### src/rtl/reg_file_128x16_pkg.sv
// Shared constants, write-mode type and command decode for the 128x16 register file.
package reg_file_pkg;

   localparam int unsigned DATA_W = 16;
   localparam int unsigned ADDR_W = 7;
   localparam int unsigned DEPTH  = 1 << ADDR_W;
   localparam int unsigned LANE_W = DATA_W / 2;
   localparam int unsigned CMD_W  = ADDR_W + 2;

   typedef enum logic [1:0] {
      WR_FULL = 2'b00,
      WR_LO   = 2'b01,
      WR_HI   = 2'b10,
      WR_NONE = 2'b11
   } wr_mode_e;

   typedef struct packed {
      wr_mode_e            mode;
      logic [ADDR_W-1:0]   idx;
   } wr_cmd_t;

   // Split the command word into write mode (upper two bits) and register index.
   function automatic wr_cmd_t split_cmd(input logic [CMD_W-1:0] cmd);
      wr_cmd_t r;
      r.mode = wr_mode_e'(cmd[CMD_W-1 -: 2]);
      r.idx  = cmd[ADDR_W-1:0];
      return r;
   endfunction

endpackage

### src/rtl/reg_file_128x16_if.sv
// Write-command / read-index bus of the register file.
interface reg_file_128x16_if;
   import reg_file_pkg::*;

   logic [DATA_W-1:0] Data_In;
   logic [CMD_W-1:0]  Addr_In;
   logic [ADDR_W-1:0] Addr_Out;
   logic [DATA_W-1:0] Data_Out;

   modport master (output Data_In, output Addr_In, output Addr_Out, input  Data_Out);
   modport slave  (input  Data_In, input  Addr_In, input  Addr_Out, output Data_Out);

endinterface

### src/rtl/reg_file_128x16_reg_word.sv
// One DATA_W register with async reset and independent low/high byte-lane enables.
module reg_word
   import reg_file_pkg::*;
(
   input  logic              clk,
   input  logic              rst,
   input  logic              i_we_lo,
   input  logic              i_we_hi,
   input  logic [DATA_W-1:0] i_d,
   output logic [DATA_W-1:0] o_q
);

   logic [DATA_W-1:0] r_q;

   // Byte-lane update; reset clears the word immediately.
   always_ff @(posedge clk or posedge rst) begin
      if (rst) begin
         r_q <= '0;
      end else begin
         if (i_we_lo) r_q[LANE_W-1:0]      <= i_d[LANE_W-1:0];
         if (i_we_hi) r_q[DATA_W-1:LANE_W] <= i_d[DATA_W-1:LANE_W];
      end
   end

   assign o_q = r_q;

endmodule

### src/rtl/reg_file_128x16.sv
// 128x16 register file: one byte-lane write port, one asynchronous read port.
// Optional macro REG_FILE_BYPASS_EN forwards a same-index write to Data_Out before the edge.
module reg_file_128x16
   import reg_file_pkg::*;
(
   input  logic                clk,
   input  logic                rst,
   reg_file_128x16_if.slave    bus
);

   wr_cmd_t           w_cmd;
   logic [DEPTH-1:0]  w_we_lo;
   logic [DEPTH-1:0]  w_we_hi;
   logic [DATA_W-1:0] w_q [DEPTH];
   logic [DATA_W-1:0] w_rd;

   assign w_cmd = split_cmd(bus.Addr_In);

   // Index/mode decode into per-word byte-lane enables.
   always_comb begin
      w_we_lo = '0;
      w_we_hi = '0;
      if ((w_cmd.mode == WR_FULL) || (w_cmd.mode == WR_LO)) w_we_lo[w_cmd.idx] = 1'b1;
      if ((w_cmd.mode == WR_FULL) || (w_cmd.mode == WR_HI)) w_we_hi[w_cmd.idx] = 1'b1;
   end

   for (genvar i = 0; i < int'(DEPTH); i++) begin : g_word
      reg_word u_word (
         .clk     (clk),
         .rst     (rst),
         .i_we_lo (w_we_lo[i]),
         .i_we_hi (w_we_hi[i]),
         .i_d     (bus.Data_In),
         .o_q     (w_q[i])
      );
   end

   assign w_rd = w_q[bus.Addr_Out];

`ifdef REG_FILE_BYPASS_EN
   logic [DATA_W-1:0] w_merged;

   // Forward the post-write value when the write index matches the read index.
   always_comb begin
      w_merged = w_rd;
      if (w_we_lo[bus.Addr_Out]) w_merged[LANE_W-1:0]      = bus.Data_In[LANE_W-1:0];
      if (w_we_hi[bus.Addr_Out]) w_merged[DATA_W-1:LANE_W] = bus.Data_In[DATA_W-1:LANE_W];
      if (rst)                   w_merged = '0;
   end

   assign bus.Data_Out = w_merged;
`else
   assign bus.Data_Out = w_rd;
`endif

endmodule

### src/flat_wrapper.sv
// flat-port wrapper written by rule: the top's interface ports become plain ports
module reg_file_128x16_flat import reg_file_pkg::*;
  (clk, rst, bus_Data_In, bus_Addr_In, bus_Addr_Out, bus_Data_Out);
  reg_file_128x16_if bus_i ();
  input  logic clk;
  input  logic rst;
  input wire logic [$bits(bus_i.Data_In)-1:0] bus_Data_In;
  input wire logic [$bits(bus_i.Addr_In)-1:0] bus_Addr_In;
  input wire logic [$bits(bus_i.Addr_Out)-1:0] bus_Addr_Out;
  output wire logic [$bits(bus_i.Data_Out)-1:0] bus_Data_Out;
  assign bus_i.Data_In = bus_Data_In;
  assign bus_i.Addr_In = bus_Addr_In;
  assign bus_i.Addr_Out = bus_Addr_Out;
  assign bus_Data_Out = bus_i.Data_Out;
  reg_file_128x16 u_core (.clk(clk), .rst(rst), .bus(bus_i));
endmodule
### config.mk
export PLATFORM = ihp-sg13g2
export DESIGN_NAME = reg_file_128x16_flat
export DESIGN_NICKNAME = d
export VERILOG_FILES = /design/src/rtl/reg_file_128x16_pkg.sv /design/src/rtl/reg_file_128x16_if.sv /design/src/rtl/reg_file_128x16_reg_word.sv /design/src/rtl/reg_file_128x16.sv /design/src/flat_wrapper.sv
export SDC_FILE = /design/constraint.sdc
export NUM_CORES = 2
export LEC_CHECK = 0
export ABC_AREA = 1
export CAP_MARGIN = 20
export CORE_ASPECT_RATIO = 0.8
export CORE_MARGIN = 35
export CORE_UTILIZATION = 55
export CTS_CLUSTER_DIAMETER = 150
export CTS_CLUSTER_SIZE = 5
export DETAILED_ROUTE_END_ITERATION = 12
export DONT_BUFFER_PORTS = 1
export GPL_TIMING_DRIVEN = 0
export HOLD_SLACK_MARGIN = 0.06
export PLACE_DENSITY = 0.71
export SETUP_SLACK_MARGIN = 0.5
export SYNTH_ARGS = -nofsm -noshare
export SYNTH_HDL_FRONTEND = slang
export SYNTH_HIERARCHICAL = 1
export SYNTH_SLANG_ARGS = --single-unit
### constraint.sdc
create_clock -name clk -period 1.7 [get_ports clk]
set_input_delay 0 -clock clk [delete_from_list [all_inputs] [get_ports clk]]
set_output_delay 0 -clock clk [all_outputs]
set_load 0.03 [all_outputs]
### ihp-sg13g2_excerpts/config.mk
# Some lines of ihp-sg13g2/config.mk
# The design's config.mk overrides what is set with ?=.
export DONT_USE_CELLS += \
sg13g2_lgcp_1 \
sg13g2_sighold \
sg13g2_slgcp_1 \
sg13g2_dfrbp_2
export CORE_MARGIN ?= 17.5
export PLACE_DENSITY ?= 0.65
export MIN_ROUTING_LAYER    ?= Metal2
export MAX_ROUTING_LAYER    ?= Metal5
### ihp-sg13g2_excerpts/tech.lef
# Some lines of ihp-sg13g2/lef/sg13g2_tech.lef
LAYER Metal1
  TYPE ROUTING ;
  DIRECTION HORIZONTAL ;
  PITCH 0.42 ;
  WIDTH 0.16 ;
END Metal1
LAYER Metal2
  TYPE ROUTING ;
  DIRECTION VERTICAL ;
  PITCH 0.48 ;
  WIDTH 0.20 ;
END Metal2
LAYER Metal3
  TYPE ROUTING ;
  DIRECTION HORIZONTAL ;
  PITCH 0.42 ;
  WIDTH 0.20 ;
END Metal3
LAYER Metal4
  TYPE ROUTING ;
  DIRECTION VERTICAL ;
  PITCH 0.48 ;
  WIDTH 0.20 ;
END Metal4
LAYER Metal5
  TYPE ROUTING ;
  DIRECTION HORIZONTAL ;
  PITCH 0.42 ;
  WIDTH 0.20 ;
END Metal5
# Some lines of ihp-sg13g2/lef/sg13g2_stdcell.lef
SITE CoreSite
  CLASS CORE ;
  SIZE 0.48 BY 3.78 ;
END CoreSite
### ihp-sg13g2_excerpts/setRC.tcl
# Some lines of ihp-sg13g2/setRC.tcl
# kohm/um and pF/um, for estimates until the routed wires are extracted.
set_layer_rc -layer Metal2 -resistance 2.53519E-03 -capacitance 1.69121E-04
set_layer_rc -layer Metal3 -resistance 1.54329E-03 -capacitance 1.82832E-04
set_layer_rc -layer Metal4 -resistance 6.31424E-04 -capacitance 1.66454E-04
set_layer_rc -layer Metal5 -resistance 6.84051E-04 -capacitance 8.57431E-05
set_wire_rc -signal -resistance 2.07259E-03 -capacitance 1.73072E-04
set_wire_rc -clock -resistance 2.48603E-03 -capacitance 1.44812E-04
### ihp-sg13g2_excerpts/cells.lib
/* Excerpt of the cell library that the flow read, with its values unchanged. It holds, for a
   selection of cell families, the type with the most instances after synthesis. It also covers part
   of the worst setup path after synthesis. Delay tables are given for some arcs of that path. Other
   cells, attributes and tables are omitted. */
/* ihp-sg13g2/lib/sg13g2_stdcell_typ_1p20V_25C.lib */
library (sg13g2_stdcell_typ_1p20V_25C) {
  delay_model : table_lookup;
  capacitive_load_unit (1,pf);
  leakage_power_unit : "1pW";
  time_unit : "1ns";
  voltage_unit : "1V";
  nom_temperature : 25;
  nom_voltage : 1.2;
  operating_conditions (sg13g2_stdcell_typ_1p20V_25C) {
    process : 1;
    temperature : 25;
    voltage : 1.2;
  }
  lu_table_template (TIMING_DELAY_7x7ds1) {
    variable_1 : input_net_transition;
    variable_2 : total_output_net_capacitance;
  }
  cell (sg13g2_a21oi_1) {
    area : 9.072;
    cell_leakage_power : 114.477;
    pin (Y) {
      direction : "output";
      function : "!((A1*A2)+B1)";
    }
    pin (A1) {
      direction : "input";
      capacitance : 0.00301392;
    }
    pin (A2) {
      direction : "input";
      capacitance : 0.00304949;
    }
    pin (B1) {
      direction : "input";
      capacitance : 0.00287829;
    }
  }
  cell (sg13g2_buf_2) {
    area : 9.072;
    pin (X) {
      direction : "output";
      function : "A";
      timing () {
        related_pin : "A";
        timing_sense : positive_unate;
        timing_type : combinational;
        cell_fall (TIMING_DELAY_7x7ds1) {
          index_1 ("0.0186, 0.0966, 0.174, 0.3294, 0.6408, 1.263, 2.5074");
          index_2 ("0.001, 0.0468, 0.078, 0.1296, 0.216, 0.36, 0.6");
          values ( \
            "0.0610477, 0.122568, 0.157706, 0.215185, 0.311077, 0.470558, 0.736255", \
            "0.0973287, 0.160149, 0.195372, 0.252816, 0.348678, 0.508213, 0.773823", \
            "0.121182, 0.185907, 0.221283, 0.278717, 0.374545, 0.533945, 0.799671", \
            "0.154834, 0.224317, 0.259635, 0.317004, 0.4127, 0.572011, 0.837483", \
            "0.200369, 0.278554, 0.314848, 0.371552, 0.466412, 0.625818, 0.890958", \
            "0.25536, 0.348347, 0.386094, 0.442896, 0.537948, 0.696205, 0.961124", \
            "0.323575, 0.436744, 0.478766, 0.539276, 0.635419, 0.794093, 1.05872" \
          );
        }
      }
    }
    pin (A) {
      direction : "input";
      capacitance : 0.00261926;
    }
  }
  cell (sg13g2_dfrbpq_1) {
    area : 48.9888;
    cell_leakage_power : 510.516;
    pin (Q) {
      direction : "output";
      function : "IQ";
    }
    pin (CLK) {
      direction : "input";
      capacitance : 0.00276968;
    }
    pin (D) {
      direction : "input";
      capacitance : 0.00141962;
    }
    pin (RESET_B) {
      direction : "input";
      capacitance : 0.00508666;
    }
    ff (IQ,IQN) {
      clear : "RESET_B'";
      clocked_on : "CLK";
      next_state : "D";
    }
  }
  cell (sg13g2_inv_1) {
    area : 5.4432;
    cell_leakage_power : 63.0032;
    pin (Y) {
      direction : "output";
      function : "!(A)";
    }
    pin (A) {
      direction : "input";
      capacitance : 0.00286745;
    }
  }
  cell (sg13g2_nand2_1) {
    area : 7.2576;
    pin (Y) {
      direction : "output";
      function : "!(A*B)";
      timing () {
        related_pin : "B";
        timing_sense : negative_unate;
        timing_type : combinational;
        cell_fall (TIMING_DELAY_7x7ds1) {
          index_1 ("0.0186, 0.0966, 0.174, 0.3294, 0.6408, 1.263, 2.5074");
          index_2 ("0.001, 0.0234, 0.039, 0.0648, 0.108, 0.18, 0.3");
          values ( \
            "0.0350609, 0.128175, 0.191859, 0.297118, 0.473446, 0.766725, 1.25585", \
            "0.0596944, 0.16506, 0.229528, 0.335047, 0.5114, 0.805367, 1.2942", \
            "0.0739712, 0.196359, 0.264002, 0.370969, 0.547623, 0.84148, 1.33094", \
            "0.0923331, 0.247586, 0.323694, 0.43819, 0.618674, 0.913244, 1.40263", \
            "0.116725, 0.327295, 0.421046, 0.55329, 0.750662, 1.05624, 1.54838", \
            "0.151386, 0.445147, 0.56843, 0.735453, 0.970356, 1.31214, 1.83084", \
            "0.202186, 0.606791, 0.781096, 1.00635, 1.30755, 1.72415, 2.31785" \
          );
        }
      }
    }
    pin (A) {
      direction : "input";
      capacitance : 0.00288593;
    }
    pin (B) {
      direction : "input";
      capacitance : 0.00297812;
    }
  }
  cell (sg13g2_nand2_2) {
    area : 10.8864;
    cell_leakage_power : 160.595;
    pin (Y) {
      direction : "output";
      function : "!(A*B)";
    }
    pin (A) {
      direction : "input";
      capacitance : 0.00559162;
    }
    pin (B) {
      direction : "input";
      capacitance : 0.00571313;
    }
  }
  cell (sg13g2_nor3_1) {
    area : 9.072;
    pin (Y) {
      direction : "output";
      function : "!(A+B+C)";
      timing () {
        related_pin : "C";
        timing_sense : negative_unate;
        timing_type : combinational;
        cell_rise (TIMING_DELAY_7x7ds1) {
          index_1 ("0.0186, 0.0966, 0.174, 0.3294, 0.6408, 1.263, 2.5074");
          index_2 ("0.001, 0.0234, 0.039, 0.0648, 0.108, 0.18, 0.3");
          values ( \
            "0.05497, 0.255903, 0.392517, 0.618077, 0.995398, 1.62475, 2.67217", \
            "0.079928, 0.28532, 0.42247, 0.648649, 1.02742, 1.6559, 2.70405", \
            "0.0963977, 0.315647, 0.452484, 0.678887, 1.0568, 1.68655, 2.73439", \
            "0.11943, 0.375461, 0.516709, 0.74326, 1.12112, 1.75048, 2.79877", \
            "0.152682, 0.473243, 0.633798, 0.873176, 1.25466, 1.88333, 2.93113", \
            "0.200094, 0.611651, 0.809913, 1.09075, 1.50509, 2.14683, 3.19143", \
            "0.268871, 0.802406, 1.05985, 1.41127, 1.91209, 2.6306, 3.7215" \
          );
        }
      }
    }
    pin (A) {
      direction : "input";
      capacitance : 0.00301098;
    }
    pin (B) {
      direction : "input";
      capacitance : 0.00302226;
    }
    pin (C) {
      direction : "input";
      capacitance : 0.00289876;
    }
  }
}
Yosys cells after proc, flatten, opt, wreduce, memory -nomap -nowiden
Cells that the tools add are included.
{"block": "totals", "regBits": 2048, "input_bits": 34, "out_inout_bits": 16}
{"block": "op_classes", "order_cmp": 3, "eq_ne": 2, "mux": 7, "bitwise": 1, "reduce_logical": 4}
{"operator": "$mux 128", "count": 2}
{"operator": "$bmux 16 s7", "count": 1}
{"operator": "$mux 16", "count": 2}
{"operator": "$ge 8x8->1 const B", "count": 1}
{"operator": "$lt 7x8->1 const B", "count": 1}
{"operator": "$not 7->8", "count": 1}
{"operator": "$demux 1 s7", "count": 1}
{"operator": "$ge 7x1->1 const B", "count": 1}
{"operator": "$eq 2x1->1 const B", "count": 1}
{"operator": "$eq 2x2->1 const B", "count": 1}
{"operator": "$logic_not 2->1", "count": 1}
{"operator": "$logic_or 1x1->1", "count": 2}
{"operator": "$logic_and 1x1->1", "count": 1}
{"operator": "$mux 1", "count": 1}

Longest topological paths before layout
{"block": "logic_depth", "depth_word": 5, "depth_mapped": 14, "depth_no_buf": 13}

By module
Netlist, hierarchy kept.
{"module": "reg_word", "instances": 128, "cells_each": 69, "area_each_um2": 1413.4}
{"module": "reg_file_128x16", "instances": 1, "cells_each": 5238, "area_each_um2": 49319.0}

Worst setup path before layout
OpenSTA, ideal clock, no wires.
{"block": "synth_path", "kind": "input port to flip-flop", "from": "input bus_Addr_In[4]", "to": "register u_core.g_word[49].u_word.r_q[0]", "t_arrival_ps": 982, "t_required_ps": 1584, "path_slack_ps": 602, "path_stages": 9, "n_path_buf": 4, "cell_sequence": "buf_1 -> nor2b_1 -> nand3_1 -> buf_2 -> buf_2 -> nor3_1 -> buf_16 -> nand2_1 -> nand2_2"}
{"block": "synth_via", "elab_chain_len": 5}
{"item": "from (decl)", "line_no": "flat_wrapper.sv:8", "text": "input wire logic [$bits(bus_i.Addr_In)-1:0] bus_Addr_In;"}
{"item": "$lt 7x8->1 (not written as such) / $ge 7x1->1 (equally long branches)", "line_no": "reg_file_128x16.sv:23", "text": "if ((w_cmd.mode == WR_FULL) || (w_cmd.mode == WR_LO)) w_we_lo[w_cmd.idx] = 1'b1;"}
{"item": "$logic_and 1x1->1 (not written as such)", "line_no": "reg_file_128x16.sv:23"}
{"item": "$mux 1 (not written as such)", "line_no": "reg_file_128x16.sv:23"}
{"item": "$demux 1 s7 (*)", "line_no": "reg_file_128x16.sv:23"}
{"item": "$mux 128 (*)", "line_no": "reg_file_128x16.sv:23"}
{"item": "named net u_core.w_we_lo[49]", "line_no": "reg_file_128x16.sv:12", "text": "logic [DEPTH-1:0] w_we_lo;"}
{"item": "to (signal, indexed assignment)", "line_no": "reg_file_128x16_reg_word.sv:20", "text": "if (i_we_lo) r_q[LANE_W-1:0] <= i_d[LANE_W-1:0];"}
{"item": "to (signal, indexed assignment)", "line_no": "reg_file_128x16_reg_word.sv:21", "text": "if (i_we_hi) r_q[DATA_W-1:LANE_W] <= i_d[DATA_W-1:LANE_W];"}
{"item": "to (decl)", "line_no": "reg_file_128x16_reg_word.sv:13", "text": "logic [DATA_W-1:0] r_q;"}
The timed path passes the listed nets; every way through them passes the cells marked *.
A chain may end at the register's enable or synchronous reset.

Final worst setup path
{"block": "layout_path", "from": "input bus_Addr_Out[4]", "to": "output bus_Data_Out[7]"}
{"block": "layout_via", "elab_chain_len": 4}
{"item": "from (decl)", "line_no": "flat_wrapper.sv:9", "text": "input wire logic [$bits(bus_i.Addr_Out)-1:0] bus_Addr_Out;"}
{"item": "$not 7->8 (not written as such)", "line_no": "reg_file_128x16.sv:38", "text": "assign w_rd = w_q[bus.Addr_Out];"}
{"item": "$bmux 16 s7", "line_no": "reg_file_128x16.sv:38"}
{"item": "$mux 16 (not written as such) (2 in a row)", "line_no": "reg_file_128x16.sv:38"}
{"item": "to (decl)", "line_no": "flat_wrapper.sv:10", "text": "output wire logic [$bits(bus_i.Data_Out)-1:0] bus_Data_Out;"}
Every way passes these cells. The select of a mux whose other input is x is not followed.

The excerpt's cells in the synthesized netlist
{"cell": "nand2_2", "count": 4096, "total_area_um2": 44590.7}
{"cell": "nand2_1", "count": 3214, "total_area_um2": 23325.9}
{"cell": "dfrbpq_1", "count": 2048, "total_area_um2": 100329.1}
{"cell": "inv_1", "count": 510, "total_area_um2": 2776.0}
{"cell": "a21oi_1", "count": 343, "total_area_um2": 3111.7}
{"cell": "nor3_1", "count": 287, "total_area_um2": 2603.7}
{"cell": "buf_2", "count": 120, "total_area_um2": 1088.6}
{"cell": "types not in the excerpt (15)", "count": 3452, "total_area_um2": 52410.8}
{"cell": "all cells", "count": 14070, "total_area_um2": 230236.5}

Worst setup path after synthesis, arc by arc
OpenSTA, ideal clock, no wires.
{"block": "synth_launch", "kind": "input port to flip-flop", "port_arrival_ns": 0.0000}
{"cell": "buf_1", "arc": "A->X", "edge_in_out": "rise->rise", "input_transition_ns": 0.0000, "output_load_pF": 0.0112, "arc_delay_ns": 0.0717}
{"cell": "nor2b_1", "arc": "B_N->Y", "edge_in_out": "rise->rise", "input_transition_ns": 0.0549, "output_load_pF": 0.0117, "arc_delay_ns": 0.1502}
{"cell": "nand3_1", "arc": "A->Y", "edge_in_out": "rise->fall", "input_transition_ns": 0.1149, "output_load_pF": 0.0026, "arc_delay_ns": 0.0840}
{"cell": "buf_2", "arc": "A->X", "edge_in_out": "fall->fall", "input_transition_ns": 0.0631, "output_load_pF": 0.0195, "arc_delay_ns": 0.1069}
{"cell": "buf_2", "arc": "A->X", "edge_in_out": "fall->fall", "input_transition_ns": 0.0436, "output_load_pF": 0.0282, "arc_delay_ns": 0.1095}
{"cell": "nor3_1", "arc": "C->Y", "edge_in_out": "fall->rise", "input_transition_ns": 0.0556, "output_load_pF": 0.0173, "arc_delay_ns": 0.2149}
{"cell": "buf_16", "arc": "A->X", "edge_in_out": "rise->rise", "input_transition_ns": 0.2528, "output_load_pF": 0.0679, "arc_delay_ns": 0.1502}
{"cell": "nand2_1", "arc": "B->Y", "edge_in_out": "rise->fall", "input_transition_ns": 0.0409, "output_load_pF": 0.0055, "arc_delay_ns": 0.0614}
{"cell": "nand2_2", "arc": "B->Y", "edge_in_out": "fall->rise", "input_transition_ns": 0.0451, "output_load_pF": 0.0014, "arc_delay_ns": 0.0335}
{"block": "synth_path_end", "t_arrival_ns": 0.9822, "t_required_ns": 1.5838, "path_slack_ns": 0.6016}

==> results.cfg <==
[clock_network]
root_buffer = buf_16
cts_max_level = 6
insertion_delay_ns = 0.48
clock_path_buffers = 4
cts_tree = done
cts_buffers = 484
clk_pin_slew_ns = 0.02
numClockSinks = 2048

[pwr]
p_comb_share_pct = 11.2
netSwitchingFraction_pct = 21.8
internal_power_mw = 121
p_per_area_mw_per_mm2 = 550
ir_drop_mv = 41.9
clock_power_share_pct = 41.6
power.share.sequential_pct = 47.2
power_mw = 154
power.switching_mw = 33.6
power_leakage_nw = 11300

[floorplanning]
die_area_sq_mm = 0.515
dieWidth_microns = 793
taps = 0
rows = 152
die_y_microns = 649
core_area_sq_mm = 0.415
io_pins = 50
initial_core_util_pct = 55.4

[synth]
ys_types = 22
yosys_warnings = 132
syn-cell-area_sq_mm = 0.230
ys_seq_elements = 2048
ys_seq_area_share_pct = 43.6
syn_area_per_cell_sq_um = 16.4
syn_nets = 14100
syn_inst = 14100

[worst_hold_path]
hold_depth = 2
hold_path_class = in -> reg
min_from = bus_Data_In[5]
hold_end = u_core/g_word[117].u_word/o_q[5]

[timing]
fin_crit_ns = 2.52
hold_viol_final = 357
relSlewSlack_pct = 59.7
setup_viol = 111
setup_ws_ns = -0.817
drv_fanout = 64
fin_tns_setup_ns = -51.08
max_freq_ghz = 0.397
worst_slew_pin_slew_ns = 1.01
fin_crit_sh_pct = 148
slew_viol_final = 0
rsz0062_at_grt = true
timing.hold.ws_ns = -0.167
fin_skew_ns = 0

[critical_path]
crit_path_start_kind = input pin
reg2reg_slack_ns = 1.11
max_stage_delay_ns = 0.44
endpoint_kind = output pin
critical-path-top-delay-family = buffers and inverters
path_class = in -> out
r2r_start = u_core/g_word[46].u_word/o_q[11]
worstPathMaxFanout = 11
required_ns = 1.70
worstPathArrival_ns = 2.52
path_buf_inv = 7
crit_top_cell = buf_4
rr_worst_depth = 2
r2r_end = u_core/g_word[46].u_word/o_q[11]
worstPathCellList = inv_1 -> buf_4 -> buf_4 -> buf_4 -> buf_4 -> buf_2 -> buf_4 -> nand3_1 -> nand3_1 -> nand3_1 -> nand2_2
crit_slowest_cell = nand3_1

[global_route]
grt_max_degree = 129
grt_pass1_vias = 108000
gr-usage-all-layers_pct = 26.1
grt_pass1_wl_microns = 1360000
globalRouteOverflowTotal = 0
antenna_found_initial = 63

[detailed_routing]
vias_per_cell = 7.78
vias = 130000
drc = 0
antenna_left = 0
routed_wl_microns = 1130000
first_pass_iters = 9
drt_iter0_markers = 21600
wl_per_cell_microns = 67.4

[final_layout]
postLayoutCoreUtil_pct = 67.5
syn_to_final_growth_pct = 21.7
drive_gt1_share_pct = 42.7
multi_input_area_sq_mm = 0.0984
fillers = 19000
seq_area_sq_mm = 0.100
largest_register_ffs = 2048
fin_nets = 15900
finalNonFillerCells = 16800
mostFrequentLayoutCells = 4175 x nand2_2, 3135 x nand2_1, 1989 x dfrbpq_1
layout_commonest_cell = nand2_2

[place]
dp_hpwl_microns = 803000
portBuffers = 0
routabilityCongestion = 0.754
dp_cells = 15100

[status]
violations = hold timing, fanout limit, setup timing
outcome = finished with violations

[job]
max_cap_viol_count = 0
synthesized netlist by cell type:
cell,n,share of area (%)
inv_8,1,0.0079
nand2_2,4096,19
buf_2,120,0.47
a21oi_1,343,1.4
nand3b_1,185,1.0
nor3_1,287,1.1
nor2_1,239,0.75
inv_16,256,3.8
nand3_1,1318,5.2
nand2_1,3214,10
and2_1,4,0.016
inv_1,510,1.2
dfrbpq_1,2048,44
nor2b_1,10,0.039
o21ai_1,227,0.89
a21o_1,1,0.0055
buf_1,64,0.20
buf_8,245,2.5
nand2b_1,513,2.0
buf_16,285,5.6
inv_4,2,0.0095
buf_4,102,0.64
stage by stage:
step	instance area, sq um	setup slack [ns]	hold slack (ns)
after floorplan	230000	0.602	0.107
after global placement	230000	-0.883	0.231
after detailed placement	238000	-3.15	0.236
after CTS	271000	-0.636	-0.413
after global routing	277000	-0.702	-0.152
final	280000	-0.817	-0.167
routing by layer:
layer / vias to the layer above / global-route usage (%) / routed length [microns]
Metal5: - / 6.27 / 110000
Metal4: 5038 / 12.5 / 222000
Metal3: 15200 / 41.1 / 452000
Metal2: 59900 / 45.2 / 346000
Metal1: 50300 / - / -
timing repair:
item	CTS	global route
pin swaps	202	170
setup buffers	75	38
setup endpoints to repair	1941	1732
hold buffers	46	73
hold endpoints to repair	851	324
gates resized for setup	1417	415
worst max path at each step:
stage | start | end | slack [ns] | cells after the start
after floorplan | bus_Addr_In[4] | u_core/g_word[49].u_word/o_q[0] | 0.60 | 9
after global placement | bus_Addr_Out[4] | bus_Data_Out[7] | -0.88 | 8
after detailed placement | bus_Addr_Out[1] | bus_Data_Out[7] | -3.15 | 15
after CTS | u_core/g_word[12].u_word/o_q[6] | bus_Data_Out[6] | -0.64 | 9
after global routing | bus_Data_In[15] | u_core/g_word[99].u_word/o_q[15] | -0.70 | 11
final | bus_Addr_Out[4] | bus_Data_Out[7] | -0.82 | 11
layout make-up:
class                           count  area share (%)
Sequential cell                  2048            35.8
Clock inverter                      1         0.00194
Clock buffer                      523            8.45
Timing Repair Buffer             1349            6.45
Buffer                            816            8.37
Inverter                          769            4.18
Antenna cell                      833            1.62
Multi-Input combinational cell  10400            35.1
cells by family after synthesis:
| group | after synthesis | share of synthesized area [%] |
|---|---|---|
| simple gates | 9866 | 39.7 |
| flops | 2048 | 43.6 |
| compound gates | 571 | 2.25 |
| buf+inv | 1585 | 14.5 |
power groups by stage:
stage	clock (mW)	combinational [mW]	sequential [mW]
2_1_floorplan	0	7.23	72.2
3_3_place_gp	0	12.3	72.9
3_5_place_dp	0	13.8	73.0
4_1_cts	62.8	15.0	72.6
5_1_grt	64.9	16.8	72.9
6_report	64.1	17.2	72.8
Power figures use the tool's default switching activity.
